File: src/rtl/pe_in_sequencer.sv
// Feeds one CNN processing element: a weight load into the PE buffers, then NUM_WIN windows of taps.
// Build macro PE_SEQ_PER_LANE_WRB_EN loads a distinct kernel into every lane instead of broadcasting one.
module pe_in_sequencer #(
   parameter int DATA_WID   = 8,
   parameter int MUL_NUM    = 4,
   parameter int ADDR_B     = 4,
   parameter int KERNEL_LEN = 9,
   parameter int WIN_B      = 16
) (
   input  logic                        clk,
   input  logic                        reset,
   input  logic                        start,
   input  logic [WIN_B-1:0]            num_win,
   input  logic                        w_valid,
   input  logic [DATA_WID-1:0]         w_data,
   output logic                        w_ready,
   input  logic                        a_valid,
   input  logic [MUL_NUM*DATA_WID-1:0] a_data,
   output logic                        a_ready,
   output logic [1:0]                  pe_state,
   output logic [MUL_NUM*DATA_WID-1:0] pe_a,
   output logic [DATA_WID-1:0]         pe_wrb_data,
   output logic [ADDR_B-1:0]           pe_wrb_addr,
   output logic [MUL_NUM-1:0]          pe_wrb,
   output logic [ADDR_B-1:0]           pe_rdb_addr,
   output logic                        busy,
   output logic                        done
);

   localparam logic [1:0] PE_INVALID = 2'd0;
   localparam logic [1:0] PE_VALID   = 2'd1;
   localparam logic [1:0] PE_CNN_FIN = 2'd2;

   localparam logic [ADDR_B-1:0] LAST_TAP = ADDR_B'(KERNEL_LEN - 1);

   typedef enum logic [1:0] {
      S_IDLE   = 2'd0,
      S_LOAD_W = 2'd1,
      S_STREAM = 2'd2,
      S_FIN    = 2'd3
   } state_t;

   state_t                      state_q, state_d;
   logic [WIN_B-1:0]            num_win_q, num_win_d;
   logic [WIN_B-1:0]            win_q, win_d;
   logic [ADDR_B-1:0]           waddr_q, waddr_d;
   logic [ADDR_B-1:0]           tap_q, tap_d;
   logic                        w_ready_q, w_ready_d;
   logic                        a_ready_q, a_ready_d;
   logic                        busy_q, busy_d;
   logic                        done_q, done_d;
   logic [1:0]                  pe_state_q, pe_state_d;
   logic [MUL_NUM*DATA_WID-1:0] pe_a_q, pe_a_d;
   logic [DATA_WID-1:0]         pe_wrb_data_q, pe_wrb_data_d;
   logic [ADDR_B-1:0]           pe_wrb_addr_q, pe_wrb_addr_d;
   logic [MUL_NUM-1:0]          pe_wrb_q, pe_wrb_d;
   logic [ADDR_B-1:0]           pe_rdb_addr_q, pe_rdb_addr_d;

   logic                        w_fire;
   logic                        a_fire;
   logic                        last_word;
   logic                        last_win;
   logic [MUL_NUM-1:0]          lane_mask;

   assign w_fire   = w_valid && w_ready_q;
   assign a_fire   = a_valid && a_ready_q;
   assign last_win = (win_q == (num_win_q - WIN_B'(1)));

`ifdef PE_SEQ_PER_LANE_WRB_EN
   localparam int LANE_B = (MUL_NUM > 1) ? $clog2(MUL_NUM) : 1;
   localparam logic [LANE_B-1:0] LAST_LANE = LANE_B'(MUL_NUM - 1);

   logic [LANE_B-1:0] lane_q, lane_d;

   // Words arrive lane-major: the lane advances each time the address wraps.
   assign last_word = (waddr_q == LAST_TAP) && (lane_q == LAST_LANE);
   assign lane_mask = MUL_NUM'(1) << lane_q;
`else
   assign last_word = (waddr_q == LAST_TAP);
   assign lane_mask = {MUL_NUM{1'b1}};
`endif

   // Next-state, counter and packet logic; packet fields hold unless a handshake rewrites them.
   always_comb begin
      state_d       = state_q;
      num_win_d     = num_win_q;
      win_d         = win_q;
      waddr_d       = waddr_q;
      tap_d         = tap_q;
      pe_state_d    = PE_INVALID;
      pe_a_d        = pe_a_q;
      pe_wrb_data_d = pe_wrb_data_q;
      pe_wrb_addr_d = pe_wrb_addr_q;
      pe_wrb_d      = '0;
      pe_rdb_addr_d = pe_rdb_addr_q;
`ifdef PE_SEQ_PER_LANE_WRB_EN
      lane_d        = lane_q;
`endif

      case (state_q)
         S_IDLE: begin
            if (start) begin
               state_d   = S_LOAD_W;
               num_win_d = num_win;
               win_d     = '0;
               waddr_d   = '0;
               tap_d     = '0;
`ifdef PE_SEQ_PER_LANE_WRB_EN
               lane_d    = '0;
`endif
            end else begin
               state_d = S_IDLE;
            end
         end

         S_LOAD_W: begin
            if (w_fire) begin
               pe_wrb_data_d = w_data;
               pe_wrb_addr_d = waddr_q;
               pe_wrb_d      = lane_mask;
               if (last_word) begin
                  waddr_d = '0;
`ifdef PE_SEQ_PER_LANE_WRB_EN
                  lane_d  = '0;
`endif
                  state_d = (num_win_q == '0) ? S_FIN : S_STREAM;
               end else if (waddr_q == LAST_TAP) begin
                  waddr_d = '0;
`ifdef PE_SEQ_PER_LANE_WRB_EN
                  lane_d  = lane_q + LANE_B'(1);
`endif
               end else begin
                  waddr_d = waddr_q + ADDR_B'(1);
               end
            end else begin
               pe_wrb_d = '0;
            end
         end

         S_STREAM: begin
            if (a_fire) begin
               pe_a_d        = a_data;
               pe_rdb_addr_d = tap_q;
               if (tap_q == LAST_TAP) begin
                  // Window boundary: no gap, the next tap restarts at address 0.
                  pe_state_d = PE_CNN_FIN;
                  tap_d      = '0;
                  win_d      = win_q + WIN_B'(1);
                  if (last_win) begin
                     state_d = S_FIN;
                  end else begin
                     state_d = S_STREAM;
                  end
               end else begin
                  pe_state_d = PE_VALID;
                  tap_d      = tap_q + ADDR_B'(1);
               end
            end else begin
               pe_state_d = PE_INVALID;
            end
         end

         S_FIN: begin
            state_d = S_IDLE;
         end

         default: begin
            state_d = S_IDLE;
         end
      endcase

      // Ready/busy follow the upcoming state so the registered copies line up with it.
      w_ready_d = (state_d == S_LOAD_W);
      a_ready_d = (state_d == S_STREAM);
      busy_d    = (state_d != S_IDLE);
      done_d    = (state_q == S_FIN);
   end

   // State, counter and registered-output update with synchronous reset.
   always_ff @(posedge clk) begin
      if (reset) begin
         state_q       <= S_IDLE;
         num_win_q     <= '0;
         win_q         <= '0;
         waddr_q       <= '0;
         tap_q         <= '0;
         w_ready_q     <= 1'b0;
         a_ready_q     <= 1'b0;
         busy_q        <= 1'b0;
         done_q        <= 1'b0;
         pe_state_q    <= PE_INVALID;
         pe_a_q        <= '0;
         pe_wrb_data_q <= '0;
         pe_wrb_addr_q <= '0;
         pe_wrb_q      <= '0;
         pe_rdb_addr_q <= '0;
`ifdef PE_SEQ_PER_LANE_WRB_EN
         lane_q        <= '0;
`endif
      end else begin
         state_q       <= state_d;
         num_win_q     <= num_win_d;
         win_q         <= win_d;
         waddr_q       <= waddr_d;
         tap_q         <= tap_d;
         w_ready_q     <= w_ready_d;
         a_ready_q     <= a_ready_d;
         busy_q        <= busy_d;
         done_q        <= done_d;
         pe_state_q    <= pe_state_d;
         pe_a_q        <= pe_a_d;
         pe_wrb_data_q <= pe_wrb_data_d;
         pe_wrb_addr_q <= pe_wrb_addr_d;
         pe_wrb_q      <= pe_wrb_d;
         pe_rdb_addr_q <= pe_rdb_addr_d;
`ifdef PE_SEQ_PER_LANE_WRB_EN
         lane_q        <= lane_d;
`endif
      end
   end

   assign w_ready     = w_ready_q;
   assign a_ready     = a_ready_q;
   assign busy        = busy_q;
   assign done        = done_q;
   assign pe_state    = pe_state_q;
   assign pe_a        = pe_a_q;
   assign pe_wrb_data = pe_wrb_data_q;
   assign pe_wrb_addr = pe_wrb_addr_q;
   assign pe_wrb      = pe_wrb_q;
   assign pe_rdb_addr = pe_rdb_addr_q;

endmodule

File: config.mk
export PLATFORM = ihp-sg13g2
export DESIGN_NAME = pe_in_sequencer
export DESIGN_NICKNAME = d
export VERILOG_FILES = /design/src/rtl/pe_in_sequencer.sv
export SDC_FILE = /design/constraint.sdc
export NUM_CORES = 1
export LEC_CHECK = 0
export BUFFER_PORTS_ARGS = -buffer_cell sg13g2_buf_1
export CAP_MARGIN = 25
export CORE_MARGIN = 30
export CORE_UTILIZATION = 50
export DETAILED_ROUTE_END_ITERATION = 6
export MAX_ROUTING_LAYER = Metal4
export PLACE_DENSITY = 0.79
export RECOVER_POWER = 100
export REMOVE_ABC_BUFFERS = 1
export SYNTH_ARGS = -nofsm -noshare
export SYNTH_HDL_FRONTEND = slang
export SYNTH_SLANG_ARGS = --single-unit
export TNS_END_PERCENT = 10
File: constraint.sdc
create_clock -name clk -period 1.3 [get_ports clk]
set_input_delay 0.065 -clock clk [delete_from_list [all_inputs] [get_ports clk]]
set_output_delay 0.065 -clock clk [all_outputs]
set_load 0.02 [all_outputs]
File: ihp-sg13g2_excerpts/config.mk
# Excerpt of ihp-sg13g2/config.mk
# A value set with ?= is a default, which the design's own settings replace.
export DONT_USE_CELLS += \
sg13g2_lgcp_1 \
sg13g2_sighold \
sg13g2_slgcp_1 \
sg13g2_dfrbp_2
export MIN_ROUTING_LAYER    ?= Metal2
export MAX_ROUTING_LAYER    ?= Metal5
File: ihp-sg13g2_excerpts/tech.lef
# Excerpt of ihp-sg13g2/lef/sg13g2_tech.lef
LAYER Metal2
  TYPE ROUTING ;
  DIRECTION VERTICAL ;
  PITCH 0.48 ;
  WIDTH 0.20 ;
END Metal2
LAYER Metal3
  TYPE ROUTING ;
  DIRECTION HORIZONTAL ;
  PITCH 0.42 ;
  WIDTH 0.20 ;
END Metal3
LAYER Metal4
  TYPE ROUTING ;
  DIRECTION VERTICAL ;
  PITCH 0.48 ;
  WIDTH 0.20 ;
END Metal4
LAYER Metal5
  TYPE ROUTING ;
  DIRECTION HORIZONTAL ;
  PITCH 0.42 ;
  WIDTH 0.20 ;
END Metal5
# Excerpt of ihp-sg13g2/lef/sg13g2_stdcell.lef
SITE CoreSite
  CLASS CORE ;
  SIZE 0.48 BY 3.78 ;
END CoreSite
File: ihp-sg13g2_excerpts/setRC.tcl
# Excerpt of ihp-sg13g2/setRC.tcl
# kohm/um and pF/um, for estimates until the routed wires are extracted.
set_layer_rc -layer Metal2 -resistance 2.53519E-03 -capacitance 1.69121E-04
set_layer_rc -layer Metal3 -resistance 1.54329E-03 -capacitance 1.82832E-04
set_layer_rc -layer Metal4 -resistance 6.31424E-04 -capacitance 1.66454E-04
set_layer_rc -layer Metal5 -resistance 6.84051E-04 -capacitance 8.57431E-05
set_wire_rc -signal -resistance 2.07259E-03 -capacitance 1.73072E-04
set_wire_rc -clock -resistance 2.48603E-03 -capacitance 1.44812E-04
File: ihp-sg13g2_excerpts/cells.lib
/* Excerpt of the cell library that the flow read, with its values unchanged. It holds, for a
   selection of cell families, the type with the most total area after synthesis of run 1. It also
   covers part of the worst setup path after layout of run 1. Delay tables are given for some arcs
   of that path. Everything else is left out. */
/* ihp-sg13g2/lib/sg13g2_stdcell_typ_1p20V_25C.lib */
library (sg13g2_stdcell_typ_1p20V_25C) {
  delay_model : table_lookup;
  capacitive_load_unit (1,pf);
  leakage_power_unit : "1pW";
  time_unit : "1ns";
  voltage_unit : "1V";
  nom_temperature : 25;
  nom_voltage : 1.2;
  operating_conditions (sg13g2_stdcell_typ_1p20V_25C) {
    process : 1;
    temperature : 25;
    voltage : 1.2;
  }
  lu_table_template (TIMING_DELAY_7x7ds1) {
    variable_1 : input_net_transition;
    variable_2 : total_output_net_capacitance;
  }
  cell (sg13g2_a21oi_1) {
    area : 9.072;
    cell_leakage_power : 114.477;
    pin (Y) {
      direction : "output";
      function : "!((A1*A2)+B1)";
    }
    pin (A1) {
      direction : "input";
      capacitance : 0.00301392;
    }
    pin (A2) {
      direction : "input";
      capacitance : 0.00304949;
    }
    pin (B1) {
      direction : "input";
      capacitance : 0.00287829;
    }
  }
  cell (sg13g2_buf_2) {
    area : 9.072;
    pin (X) {
      direction : "output";
      function : "A";
      timing () {
        related_pin : "A";
        timing_sense : positive_unate;
        timing_type : combinational;
        cell_fall (TIMING_DELAY_7x7ds1) {
          index_1 ("0.0186, 0.0966, 0.174, 0.3294, 0.6408, 1.263, 2.5074");
          index_2 ("0.001, 0.0468, 0.078, 0.1296, 0.216, 0.36, 0.6");
          values ( \
            "0.0610477, 0.122568, 0.157706, 0.215185, 0.311077, 0.470558, 0.736255", \
            "0.0973287, 0.160149, 0.195372, 0.252816, 0.348678, 0.508213, 0.773823", \
            "0.121182, 0.185907, 0.221283, 0.278717, 0.374545, 0.533945, 0.799671", \
            "0.154834, 0.224317, 0.259635, 0.317004, 0.4127, 0.572011, 0.837483", \
            "0.200369, 0.278554, 0.314848, 0.371552, 0.466412, 0.625818, 0.890958", \
            "0.25536, 0.348347, 0.386094, 0.442896, 0.537948, 0.696205, 0.961124", \
            "0.323575, 0.436744, 0.478766, 0.539276, 0.635419, 0.794093, 1.05872" \
          );
        }
      }
    }
    pin (A) {
      direction : "input";
      capacitance : 0.00261926;
    }
  }
  cell (sg13g2_dfrbpq_1) {
    area : 48.9888;
    cell_leakage_power : 510.516;
    pin (Q) {
      direction : "output";
      function : "IQ";
    }
    pin (CLK) {
      direction : "input";
      capacitance : 0.00276968;
    }
    pin (D) {
      direction : "input";
      capacitance : 0.00141962;
    }
    pin (RESET_B) {
      direction : "input";
      capacitance : 0.00508666;
    }
    ff (IQ,IQN) {
      clear : "RESET_B'";
      clocked_on : "CLK";
      next_state : "D";
    }
  }
  cell (sg13g2_nand2_1) {
    area : 7.2576;
    cell_leakage_power : 81.2456;
    pin (Y) {
      direction : "output";
      function : "!(A*B)";
    }
    pin (A) {
      direction : "input";
      capacitance : 0.00288593;
    }
    pin (B) {
      direction : "input";
      capacitance : 0.00297812;
    }
  }
  cell (sg13g2_nor2_1) {
    area : 7.2576;
    cell_leakage_power : 82.9235;
    pin (Y) {
      direction : "output";
      function : "!(A+B)";
      timing () {
        related_pin : "B";
        timing_sense : negative_unate;
        timing_type : combinational;
        cell_rise (TIMING_DELAY_7x7ds1) {
          index_1 ("0.0186, 0.0966, 0.174, 0.3294, 0.6408, 1.263, 2.5074");
          index_2 ("0.001, 0.0234, 0.039, 0.0648, 0.108, 0.18, 0.3");
          values ( \
            "0.0354437, 0.167884, 0.257977, 0.406183, 0.654438, 1.06774, 1.75696", \
            "0.0583183, 0.203188, 0.293381, 0.442158, 0.690831, 1.10461, 1.79402", \
            "0.0706742, 0.236449, 0.327929, 0.476635, 0.725244, 1.14, 1.82824", \
            "0.0875366, 0.294866, 0.395804, 0.54924, 0.798443, 1.21217, 1.90141", \
            "0.110238, 0.382659, 0.507416, 0.682432, 0.944948, 1.36212, 2.05097", \
            "0.139966, 0.503209, 0.664244, 0.885028, 1.19355, 1.64636, 2.34522", \
            "0.178398, 0.659607, 0.878351, 1.16965, 1.5666, 2.11326, 2.89652" \
          );
        }
      }
    }
    pin (A) {
      direction : "input";
      capacitance : 0.00304068;
    }
    pin (B) {
      direction : "input";
      capacitance : 0.00291906;
    }
  }
}
# Cells and area after synthesis of run 1, for the excerpt's cell types
[synth_cell_usage] lib_cell="dfrbpq_1" count=97 area_um2=4751.9
[synth_cell_usage] lib_cell="nand2_1" count=146 area_um2=1059.6
[synth_cell_usage] lib_cell="a21oi_1" count=74 area_um2=671.3
[synth_cell_usage] lib_cell="nor2_1" count=37 area_um2=268.5
[synth_cell_usage] lib_cell="buf_2" count=9 area_um2=81.6
[synth_cell_usage] lib_cell="other types (27)" count=185 area_um2=2037.4
[synth_cell_usage] lib_cell="total" count=548 area_um2=8870.4

# Worst setup path after layout of run 1, arc by arc
# With extracted wires. A load is pins plus wire; the timer also models wire resistance, so a delay can differ from the table's value at that load.
[layout_launch] path_type="register -> register" launch_clock_arrival_ns=0.3270
[layout_arcs] lib_cell="dfrbpq_1" pins="CLK->Q" edge_in_out="rise->rise" input_wire_delay_ns=0.0000 input_slew_ns=0.0367 fanout=2 output_load_pF=0.0091 cell_delay_ns=0.1885 out_arrival_ns=0.5155
[layout_arcs] lib_cell="and4_1" pins="C->X" edge_in_out="rise->rise" input_wire_delay_ns=0.0001 input_slew_ns=0.0465 fanout=2 output_load_pF=0.0080 cell_delay_ns=0.1719 out_arrival_ns=0.6875
[layout_arcs] lib_cell="and4_1" pins="C->X" edge_in_out="rise->rise" input_wire_delay_ns=0.0000 input_slew_ns=0.0561 fanout=1 output_load_pF=0.0064 cell_delay_ns=0.1692 out_arrival_ns=0.8568
[layout_arcs] lib_cell="nand4_1" pins="C->Y" edge_in_out="rise->fall" input_wire_delay_ns=0.0001 input_slew_ns=0.0512 fanout=1 output_load_pF=0.0119 cell_delay_ns=0.1773 out_arrival_ns=1.0341
[layout_arcs] lib_cell="buf_2" pins="A->X" edge_in_out="fall->fall" input_wire_delay_ns=0.0002 input_slew_ns=0.1697 fanout=6 output_load_pF=0.0350 cell_delay_ns=0.1675 out_arrival_ns=1.2019
[layout_arcs] lib_cell="buf_2" pins="A->X" edge_in_out="fall->fall" input_wire_delay_ns=0.0003 input_slew_ns=0.0689 fanout=2 output_load_pF=0.0081 cell_delay_ns=0.0941 out_arrival_ns=1.2963
[layout_arcs] lib_cell="nor2_1" pins="B->Y" edge_in_out="fall->rise" input_wire_delay_ns=0.0000 input_slew_ns=0.0270 fanout=1 output_load_pF=0.0067 cell_delay_ns=0.0720 out_arrival_ns=1.3684
[layout_arcs] lib_cell="xnor2_1" pins="B->Y" edge_in_out="rise->rise" input_wire_delay_ns=0.0001 input_slew_ns=0.0790 fanout=1 output_load_pF=0.0050 cell_delay_ns=0.1051 out_arrival_ns=1.4735
[layout_arcs] lib_cell="nor2_1" pins="B->Y" edge_in_out="rise->fall" input_wire_delay_ns=0.0000 input_slew_ns=0.0779 fanout=1 output_load_pF=0.0026 cell_delay_ns=0.0430 out_arrival_ns=1.5166
[layout_capture] arrival_time_ns=1.5166 required_ns=1.5136 slack_ns=-0.0030

==> metrics.md, run 1 <==
| Metric | Value |
|---|---|
| Layout Utilization | `between 60% and 70%` |
| Worst vdd ir | `between 10 and 15 mV` |
| Syn Area/Cell | `between 15 and 20 um2` |
| Cells after DPL | `around 790` |
| DR vias/cell | `about 5.2` |
| Via count | `around 4600` |
| IO buf count | `approximately 120` |
| ANT nets after route | `0` |
| Crit path launch type | `flip-flop` |
| Routed len/inst | `23.3 um` |
| Kind of critical path | `reg -> reg` |
| Tap Count | `0` |
| Largest area contributor in the netlist | `dfrbpq_1` |
| CP startpoint | `win_q[3]` |
| Overflow after GRT | `0` |
| Share of cells above drive strength 1 | `around 4.6%` |
| Clk sinks | `97` |
| Top post-synthesis cells by area | `dfrbpq_1 54%, nand2_1 12%, a21oi_1 7.6%` |
| First-pass GRT wire length | `31700 um` |
| Crit path max fanout | `6` |
| Slew @ Worst Pin | `300 ps` |
| Number of max-cap violations | `0` |
| Initial Utilization | `approximately half` |
| Endpoints failing setup | `1` |
| Final Max Slew Viols | `0` |
| Syn Inst Count | `~550` |
| Final hold vios | `0` |
| R2R Path End | `win_q[11]` |
| Final wirelength | `between 20000 and 25000 um` |
| Synth cell types | `32` |
| Clk buf depth | `2` |
| Clock slew at reported path FFs | `roughly 40 ps` |
| Max-slew headroom | `around 88%` |
| # diodes | `0` |
| Yosys top cell area share | `a little over half` |
| Core area | `17500 um2` |
| Fmax | `about 770 MHz` |
| Synth warn | `1` |
| Reg2Reg Depth | `8` |
| CTS tree | `done` |
| Die area | `~37000 um2` |
| Tcrit/Tclk final | `100%` |
| Post-Syn Area | `8870 um2` |
| Root buf cell | `buf_4` |
| Row cnt | `35` |
| CTS H-Tree Depth | `4` |
| Outcome | `finished, violations left` |
| TritonRoute pass-1 iters | `4` |
| Max-fanout violation count | `1` |
| Clock skew | `around 13 ps` |
| Clock Latency Late Sink | `roughly 340 ps` |
| Number of buffers created by CTS | `17` |
| CP Capture Type | `flip-flop` |
| Routed wl Metal4 | `327 um` |
| Metal3 wire length | `9000 um` |
| R2R Path Start | `win_q[3]` |
| Min-Delay Path Class | `in -> reg` |
| Hold Crit Start | `w_valid` |
| Die Y | `193 um` |
| Power Dens Cells | `between 500 and 600 nW/um2` |
| Crit path time final | `1300 ps` |
| Leakage power | `0.407 uW` |
| # IOs | `119` |
| Yosys reg bits | `97` |
| Setup crit end | `win_q[11]` |
| Gr usage total | `10.2%` |
| GP Congestion | `0.706` |
| Largest net degree at the start of global routing | `17` |
| Critical path data required time | `roughly 1500 ps` |
| Metal2 WL | `around 11000 um` |
| Initial antenna violation count | `0` |
| Flop-to-flop setup slack | `-3 ps` |
| Final net count | `936` |
| DPL Wire Length | `between 15000 and 20000 um` |
| DRC viols | `0` |
| Vias in the first global route | `~4800` |
| Final worst slack | `-3.05 ps` |
| Area Growth Syn to Fin | `36.4%` |
| Failing checks | `fanout limit, setup timing` |
| RSZ-0062 raised after global routing | `yes` |
| Register area share after synthesis | `between 50% and 60%` |
| Non-Filler Instances | `slightly below 900` |
| Die Wd | `193 um` |
| Initial DRC count | `241` |
| Worst EP arrival | `around 1500 ps` |
[cell usage after synthesis]
cell and count:
dfrbpq_1 97, nor4_2 2, nand3_1 12, mux2_1 5, nor2b_1 12, a21o_1 2
and2_1 4, inv_1 5, nand4_1 10, buf_8 4, and3_1 5, nor2b_2 1
xnor2_1 17, nor4_1 13, xor2_1 10, a21oi_2 1, or2_1 4, or4_1 2
buf_4 3, nand2_1 146, nand2b_1 13, a22oi_1 5, o21ai_1 8, and4_1 5
buf_1 28, buf_2 9, nor2_1 37, nor3_1 9, or3_1 2, nand3b_1 2
a21oi_1 74, tiehi 1
[layer usage]
layer   global-route usage, %  up-vias  share of wire (%)
Metal3                   11.3       71                 43
Metal4                      0        0                1.6
Metal1                      -     2474                  -
Metal5                      -        -                  0
Metal2                   18.9     2088                 55
[power by group]
part           internal [uW]  total, uW  switching [uW]
Combinational            231        464             234
Sequential              4080       4110            26.0
Clock                    963       1740             774
[layout by cell type, fill, tap and decap left out, drive strengths merged]
master,netlist,routed
nand3,12,12
mux2,5,5
nor2b,13,13
or3,2,2
and3,5,5
nand2,146,146
dfrbpq,97,97
nand3b,2,2
or4,2,2
a21o,2,2
nand4,10,10
or2,4,4
inv,5,20
tiehi,1,97
nor3,9,9
dlygate4sd3,0,57
and2,4,4
nor4,15,15
nand2b,13,13
o21ai,8,8
buf,44,216
and4,5,5
nor2,37,37
a22oi,5,5
a21oi,75,75
xnor2,17,17
xor2,10,10
[critical path, cell delays in order, from the launching register on]
cell and delay, ps:
dfrbpq_1 190, and4_1 170, and4_1 170, nand4_1 180, buf_2 170, buf_2 90, nor2_1 70, xnor2_1 110
nor2_1 40
[worst min path at each step]
stage	end	slack [ps]	depth (start not counted)
4_1_cts	waddr_q[0]	70	5
3_5_place_dp	num_win_q[11]	230	3
6_report	waddr_q[0]	80	5
5_1_grt	waddr_q[0]	90	5
3_3_place_gp	pe_a[7]	230	3
2_1_floorplan	num_win_q[0]	120	1
[registers in the layout, indices dropped and copies added (netlist names)]
name / count
pe_a: 32
busy: 1
pe_rdb_addr: 4
state_q: 2
waddr_q: 4
num_win_q: 16
pe_wrb_data: 8
win_q: 16
pe_wrb: 1
w_ready: 1
done: 1
tap_q: 4
a_ready: 1
pe_wrb_addr: 4
pe_state: 2
[layout make-up]
| cell class | count | area, um2 |
|---|---|---|
| clock buffer | 17 | 392 |
| tie | 97 | 704 |
| clock inverter | 15 | 81.6 |
| fill | 831 | 5430 |
| sequential | 97 | 4760 |
| timing repair buffer | 256 | 2410 |
| inverter | 5 | 27.2 |
| multi-input combinational | 401 | 3730 |
[metrics by stage]
step | hold WS [ps] | cell area, um2 | total power [uW] | TNS (ps) | setup WS, ps
4_1_cts | 74.1 | 12000 | 6330 | 0 | 9.87
3_5_place_dp | 232 | 10600 | 4480 | -24.4 | -24.4
2_1_floorplan | 118 | 9140 | 4330 | -5710 | -207
6_report | 84.1 | 12100 | 6310 | -3.05 | -3.05
5_1_grt | 89.6 | 12100 | 6510 | -413 | -56.6
3_3_place_gp | 228 | 10600 | 4470 | 0 | 21.4
[timing repair]
item,in CTS,in global routing
setup buffers,2,7
resized for setup,1,14
hold endpoints to repair,57,0
pin swaps,0,6
cloned,0,0
hold buffers,57,0
setup endpoints to repair,1,28
[cells by family (layout without fill, tap and decap cells)]
family          count (synthesis)  count (layout)  synth area share, %
simple gates                  279             279                 26.4
other cells                     1              97               0.0818
buf+inv                        49             293                 5.07
mux                             5               5                 1.02
xor+xnor                       27              27                 4.42
flops                          97              97                 53.6
compound gates                 90              90                 9.45
(Power assumes the default switching activity.)
==> run 2, diff against run 1 <==
--- a/config.mk
+++ b/config.mk
@@ -7,13 +7,15 @@
 export LEC_CHECK = 0
 export BUFFER_PORTS_ARGS = -buffer_cell sg13g2_buf_1
 export CAP_MARGIN = 25
-export CORE_MARGIN = 30
+export CORE_MARGIN = 17
 export CORE_UTILIZATION = 50
+export CTS_CLUSTER_DIAMETER = 150
 export DETAILED_ROUTE_END_ITERATION = 6
 export MAX_ROUTING_LAYER = Metal4
 export PLACE_DENSITY = 0.79
 export RECOVER_POWER = 100
 export REMOVE_ABC_BUFFERS = 1
+export SLEW_MARGIN = 30
 export SYNTH_ARGS = -nofsm -noshare
 export SYNTH_HDL_FRONTEND = slang
 export SYNTH_SLANG_ARGS = --single-unit
==> metrics.md, run 2 (synthesized netlist as in run 1, its figures left out) <==
| Metric | Value |
|---|---|
| Row cnt | `34 (was 35)` |
| Metal3 Resource Use GR | `13.3% (was 11.3%)` |
| Design Area, Final | `12200 um2 (was 12100 um2)` |
| Crit path time final | `1280 ps (was 1300 ps)` |
| DPL Wire Length | `14100 um (was 15600 um)` |
| Number of buffers created by CTS | `17 (unchanged)` |
| Final hold vios | `0 (unchanged)` |
| Overflow after GRT | `0 (unchanged)` |
| Worst EP arrival | `1490 ps (was 1520 ps)` |
| Clock Latency Late Sink | `340 ps (about the same)` |
| Metal2 GRT Util | `26.4% (was 18.9%)` |
| CP Capture Type | `flip-flop (unchanged)` |
| Via count | `4690 (was 4633)` |
| Final wirelength | `19600 um (was 20700 um)` |
| Crit path max-delay family | `simple AND/OR/NAND/NOR gates (unchanged)` |
| Clock slew at reported path FFs | `40 ps (about the same)` |
| Outcome | `finished, violations left (unchanged)` |
| Commonest cells after routing, fill and taps aside | `179 x buf_1, 146 x nand2_1, 97 x tiehi (was 188 x buf_1, 146 x nand2_1, 97 x tiehi)` |
| Crit path max fanout | `6 (unchanged)` |
| Endpoints failing setup | `0 (was 1)` |
| Slew @ Worst Pin | `286 ps (was 300 ps)` |
| CP Cell Sequence | `and4_1 > and4_1 > nand4_1 > buf_2 > nor4_1 > xnor2_1 > nor2_1 (was and4_1 > and4_1 > nand4_1 > buf_2 > buf_2 > nor2_1 > xnor2_1 > nor2_1)` |
| Initial Utilization | `52.1% (was 50.6%)` |
| Min-Delay Path Class | `in -> reg (unchanged)` |
| Share of cells above drive strength 1 | `6.22% (was 4.62%)` |
| DRC viols | `0 (unchanged)` |
| Max-fanout violation count | `1 (unchanged)` |
| Initial antenna violation count | `0 (unchanged)` |
| Cell with the most instances on the worst path | `and4_1` |
| First-pass GRT wire length | `31600 um (was 31700 um)` |
| Root buf cell | `buf_4 (unchanged)` |
| Die Y | `167 um (was 193 um)` |
| Max-slew headroom | `88.6% (was 88.0%)` |
| TritonRoute pass-1 iters | `5 (was 4)` |
| DR vias/cell | `5.31 (was 5.22)` |
| Bufs and invs on worst path | `1 (was 2)` |
| Die Wd | `167 um (was 193 um)` |
| # IOs | `119 (unchanged)` |
| Fmax | `784 MHz (was 767 MHz)` |
| Worst vdd ir | `7.00 mV (was 11.7 mV)` |
| Tap Count | `0 (unchanged)` |
| Core area | `17000 um2 (was 17500 um2)` |
| IO buf count | `118 (unchanged)` |
| ANT nets after route | `0 (unchanged)` |
| Critical path data required time | `1520 ps (was 1510 ps)` |
| Number of max-cap violations | `0 (unchanged)` |
| Clk sinks | `97 (unchanged)` |
| Vias in the first global route | `4809 (was 4836)` |
| Hold WS | `92.0 ps (was 84.1 ps)` |
| Crit path launch type | `flip-flop (unchanged)` |
| RSZ-0062 raised after global routing | `yes (unchanged)` |
| Power Dens Cells | `519 nW/um2 (was 522 nW/um2)` |
| GP Congestion | `0.663 (was 0.706)` |
| Kind of critical path | `reg -> reg (unchanged)` |
| Final Max Slew Viols | `0 (unchanged)` |
| Tcrit/Tclk final | `98.1% (was 100%)` |
| Register area | `4760 um2 (about the same)` |
| Gr usage total | `13.3% (was 10.2%)` |
| Area Growth Syn to Fin | `37.2% (was 36.4%)` |
| Critical Path Max Stage Delay | `190 ps (about the same)` |
| Largest net degree at the start of global routing | `17 (unchanged)` |
| Tot Pwr | `6310 uW (about the same)` |
| Clock skew | `6.30 ps (was 13.5 ps)` |
| Peak-usage layer in the global routing report | `Metal2 (unchanged)` |
| # diodes | `0 (unchanged)` |
| Leakage power | `0.379 uW (was 0.407 uW)` |
| Die area | `28000 um2 (was 37300 um2)` |
| GR Util Metal4 | `0.163% (was 0%)` |
| CTS tree | `done (unchanged)` |
| Commonest non-fill, non-tap cell in the layout | `buf_1 (unchanged)` |
| Fill cells | `770 (was 831)` |
| Initial DRC count | `268 (was 241)` |
| Clk buf depth | `2 (unchanged)` |
| Routed len/inst | `22.2 um (was 23.3 um)` |
| Final net count | `932 (was 936)` |
| CTS H-Tree Depth | `4 (unchanged)` |
| Max FFs per register | `32 (unchanged)` |
| Multi-input gate area | `3760 um2 (was 3730 um2)` |
| Placed instance area | `10500 um2 (was 10600 um2)` |
| Failing checks | `fanout limit (was fanout limit, setup timing)` |
| Slowest stage cell, crit path | `dfrbpq_1 (unchanged)` |
## run 2: cell count changes in the layout (fill, tap and decap cells not counted), sizes merged
cell / delta
dlygate4sd3: +1
buf: -5
## run 2: where the power goes
group          total [uW]  internal, uW  switching, uW
logic                 468           233            234
registers            4110          4080           24.8
clock network        1740           963            776
## run 2: repair_timing
action,4_1_cts,5_1_grt
pin swaps,0,10
setup endpoints to repair,10,33
setup buffers,0,8
gates resized for setup,6,26
cloned,0,0
endpoints found under the hold margin,57,0
hold buffers,58,0
## run 2: metrics by stage
stage / setup WS [ps] / util (%) / setup TNS (ps) / instances
after floorplan: -207 / - / -5710 / 600
after global placement: 17.1 / 61.7 / 0 / 782
after detailed placement: -147 / 61.9 / -1110 / 786
after CTS: 9.18 / 70.4 / 0 / 876
after global routing: -57.2 / 71.5 / -541 / 884
final: 24.7 / 71.5 / 0 / 884
## run 2: worst min-delay path, cell delays in order
cell	delay, ps
buf_1	80
and3_2	130
nand2_1	50
a21oi_1	60
## run 2: layout make-up
class	instances	share of cell area (%)
clock buffer	17	3.22
clock inverter	15	0.671
inverter	5	0.224
multi-input combinational	401	30.9
sequential	97	39.1
tie	97	5.78
timing repair buffer	252	20.1
## run 2: metal layers
metal	wire length (um)	share of wire [%]
Metal5	0	0
Metal4	691	3.5
Metal3	7870	40
Metal2	11100	56
## run 2: path summary, 6_finish.rpt
path | startpoint | slack, ps | end | depth (start not counted)
setup / recovery | win_q[4] | 20 | win_q[13] | 7
hold / removal | w_valid | 90 | pe_wrb_addr[3] | 4
setup reg to reg | win_q[4] | 20 | win_q[13] | 7
hold reg to reg | pe_a[23] | 300 | pe_a[23] | 2
==> run 3, diff against run 2 <==
--- a/config.mk
+++ b/config.mk
@@ -7,9 +7,10 @@
 export LEC_CHECK = 0
 export BUFFER_PORTS_ARGS = -buffer_cell sg13g2_buf_1
 export CAP_MARGIN = 25
+export CORE_ASPECT_RATIO = 0.8
 export CORE_MARGIN = 17
 export CORE_UTILIZATION = 50
-export CTS_CLUSTER_DIAMETER = 150
+export CTS_CLUSTER_DIAMETER = 100
 export DETAILED_ROUTE_END_ITERATION = 6
 export MAX_ROUTING_LAYER = Metal4
 export PLACE_DENSITY = 0.79
==> metrics.md, run 3 (synthesized netlist as in run 1, its figures left out) <==
| Metric | Value |
|---|---|
| Post-route setup TNS | `-46.6 ps (was 0 ps)` |
| Crit path time final | `1330 ps (was 1280 ps)` |
| Failing checks | `fanout limit, setup timing (was fanout limit)` |
| Clock slew at reported path FFs | `30 ps (was 40 ps)` |
| Number of max-cap violations | `0 (unchanged)` |
| Via count | `4713 (was 4690)` |
| Cells after DPL | `785 (was 786)` |
| Endpoints failing setup | `3 (was 0)` |
| Non-Filler Instances | `879 (was 884)` |
| Overflow after GRT | `0 (unchanged)` |
| GP Congestion | `0.616 (was 0.663)` |
| Fmax | `753 MHz (was 784 MHz)` |
| Number of buffers created by CTS | `17 (unchanged)` |
| Area Growth Syn to Fin | `39.7% (was 37.2%)` |
| Hold WS | `36.5 ps (was 92.0 ps)` |
| Worst EP arrival | `1480 ps (was 1490 ps)` |
| Kind of critical path | `reg -> reg (unchanged)` |
| CTS H-Tree Depth | `4 (unchanged)` |
| Die Y | `153 um (was 167 um)` |
| IO buf count | `118 (unchanged)` |
| Vias in the first global route | `4717 (was 4809)` |
| # diodes | `0 (unchanged)` |
| Root buf cell | `buf_8 (was buf_4)` |
| TritonRoute pass-1 iters | `4 (was 5)` |
| Die Wd | `183 um (was 167 um)` |
| DRC viols | `0 (unchanged)` |
| Worst vdd ir | `7.74 mV (was 7.00 mV)` |
| ANT nets after route | `0 (unchanged)` |
| Die area | `28000 um2 (about the same)` |
| Max-slew headroom | `84.9% (was 88.6%)` |
| RSZ-0062 raised after global routing | `yes (unchanged)` |
| Max FFs per register | `32 (unchanged)` |
| Outcome | `finished, violations left (unchanged)` |
| Final net count | `927 (was 932)` |
| Power Dens Cells | `594 nW/um2 (was 519 nW/um2)` |
| Clk sinks | `97 (unchanged)` |
| # IOs | `119 (unchanged)` |
| Tap Count | `0 (unchanged)` |
| Final Max Slew Viols | `0 (unchanged)` |
| Share of cells above drive strength 1 | `4.78% (was 6.22%)` |
| Gr usage total | `13.1% (was 13.3%)` |
| First-pass GRT wire length | `30700 um (was 31600 um)` |
| Setup slack at placement | `-22.7 ps (was -147 ps)` |
| Max-fanout violation count | `1 (unchanged)` |
| Critical path data required time | `1460 ps (was 1520 ps)` |
| Design Area, Final | `12400 um2 (was 12200 um2)` |
| Largest net degree at the start of global routing | `17 (unchanged)` |
| Leakage power | `0.390 uW (was 0.379 uW)` |
| Clock Latency Late Sink | `300 ps (was 340 ps)` |
| Critical Path Max Stage Delay | `210 ps (was 190 ps)` |
| DPL Wire Length | `14200 um (was 14100 um)` |
| Crit path max fanout | `6 (unchanged)` |
| Min-Delay Path Class | `in -> reg (unchanged)` |
| Core area | `17400 um2 (was 17000 um2)` |
| CP Capture Type | `flip-flop (unchanged)` |
| Slew @ Worst Pin | `379 ps (was 286 ps)` |
| Final hold vios | `0 (unchanged)` |
| CP Cell Sequence | `nor4_2 > nand4_1 > buf_2 > nor4_2 > xnor2_1 > nand4_1 > o21ai_1 (was and4_1 > and4_1 > nand4_1 > buf_2 > nor4_1 > xnor2_1 > nor2_1)` |
| Slowest stage cell, crit path | `dfrbpq_1 (unchanged)` |
| Commonest cells after routing, fill and taps aside | `182 x buf_1, 146 x nand2_1, 97 x tiehi (was 179 x buf_1, 146 x nand2_1, 97 x tiehi)` |
| Commonest non-fill, non-tap cell in the layout | `buf_1 (unchanged)` |
| Row cnt | `31 (was 34)` |
| Initial antenna violation count | `0 (unchanged)` |
| Placed instance area | `10500 um2 (about the same)` |
| Routed len/inst | `22.4 um (was 22.2 um)` |
| Fill cells | `808 (was 770)` |
| Final worst slack | `-27.8 ps (was 24.7 ps)` |
| DR vias/cell | `5.36 (was 5.31)` |
| Crit path launch type | `flip-flop (unchanged)` |
| Clk buf depth | `2 (unchanged)` |
| Tcrit/Tclk final | `102% (was 98.1%)` |
| Initial Utilization | `51.0% (was 52.1%)` |
| CTS tree | `done (unchanged)` |
| Initial DRC count | `320 (was 268)` |
| Final wirelength | `19700 um (was 19600 um)` |
| Clock skew | `11.7 ps (was 6.30 ps)` |
[run 3: what timing repair did]
item                       4_1_cts  5_1_grt
setup endpoints to repair        1       34
hold buffers                    56        0
setup buffers                    0        6
pin swaps                        1        9
resized for setup                3       18
hold endpoints to repair        56        0
[run 3: worst paths after layout]
| check | from | end | slack, ps | cells after the start |
|---|---|---|---|---|
| max reg2reg | num_win_q[3] | state_q[0] | -30 | 7 |
| max | num_win_q[3] | state_q[0] | -30 | 7 |
| min | start | busy | 40 | 3 |
| min reg2reg | pe_rdb_addr[0] | pe_rdb_addr[0] | 290 | 2 |
[run 3: per-stage QoR]
step           utilization (%)  power, uW
6_report                  71.3       7360
5_1_grt                   71.3       7600
4_1_cts                   70.6       7400
3_5_place_dp              60.5       4480
3_3_place_gp              60.5       4470
2_1_floorplan                -       4330
[run 3: area by class of cell]
type                            count  area [um2]  area share, %
Clock buffer                       17         749           6.05
Tie cell                           97         704           5.68
Sequential cell                    97        4760           38.4
Clock inverter                     15        81.6          0.659
Multi-Input combinational cell    401        3740           30.2
Inverter                            5        27.2          0.220
Timing Repair Buffer              247        2330           18.8
[run 3: worst max-delay path, delay by kind of cell, from the launching register on]
family	cells	cell delay, ps
AND/OR/NAND/NOR	4	580
XOR/XNOR	1	140
flip-flops	1	210
buffers and inverters	1	150
AO/OA/AOI/OAI	1	110
[run 3: layer usage]
layer	vias to the layer above	routed length, um	track usage (%)
Metal5	-	0	-
Metal4	0	1020	0.337
Metal3	166	7810	13.4
Metal2	2097	10800	25.3
Metal1	2450	-	-
[run 3: power breakdown]
| group | internal, uW | switching [uW] |
|---|---|---|
| registers | 4090 | 23.6 |
| logic | 221 | 234 |
| clock network | 1880 | 920 |
| total | 6190 | 1180 |
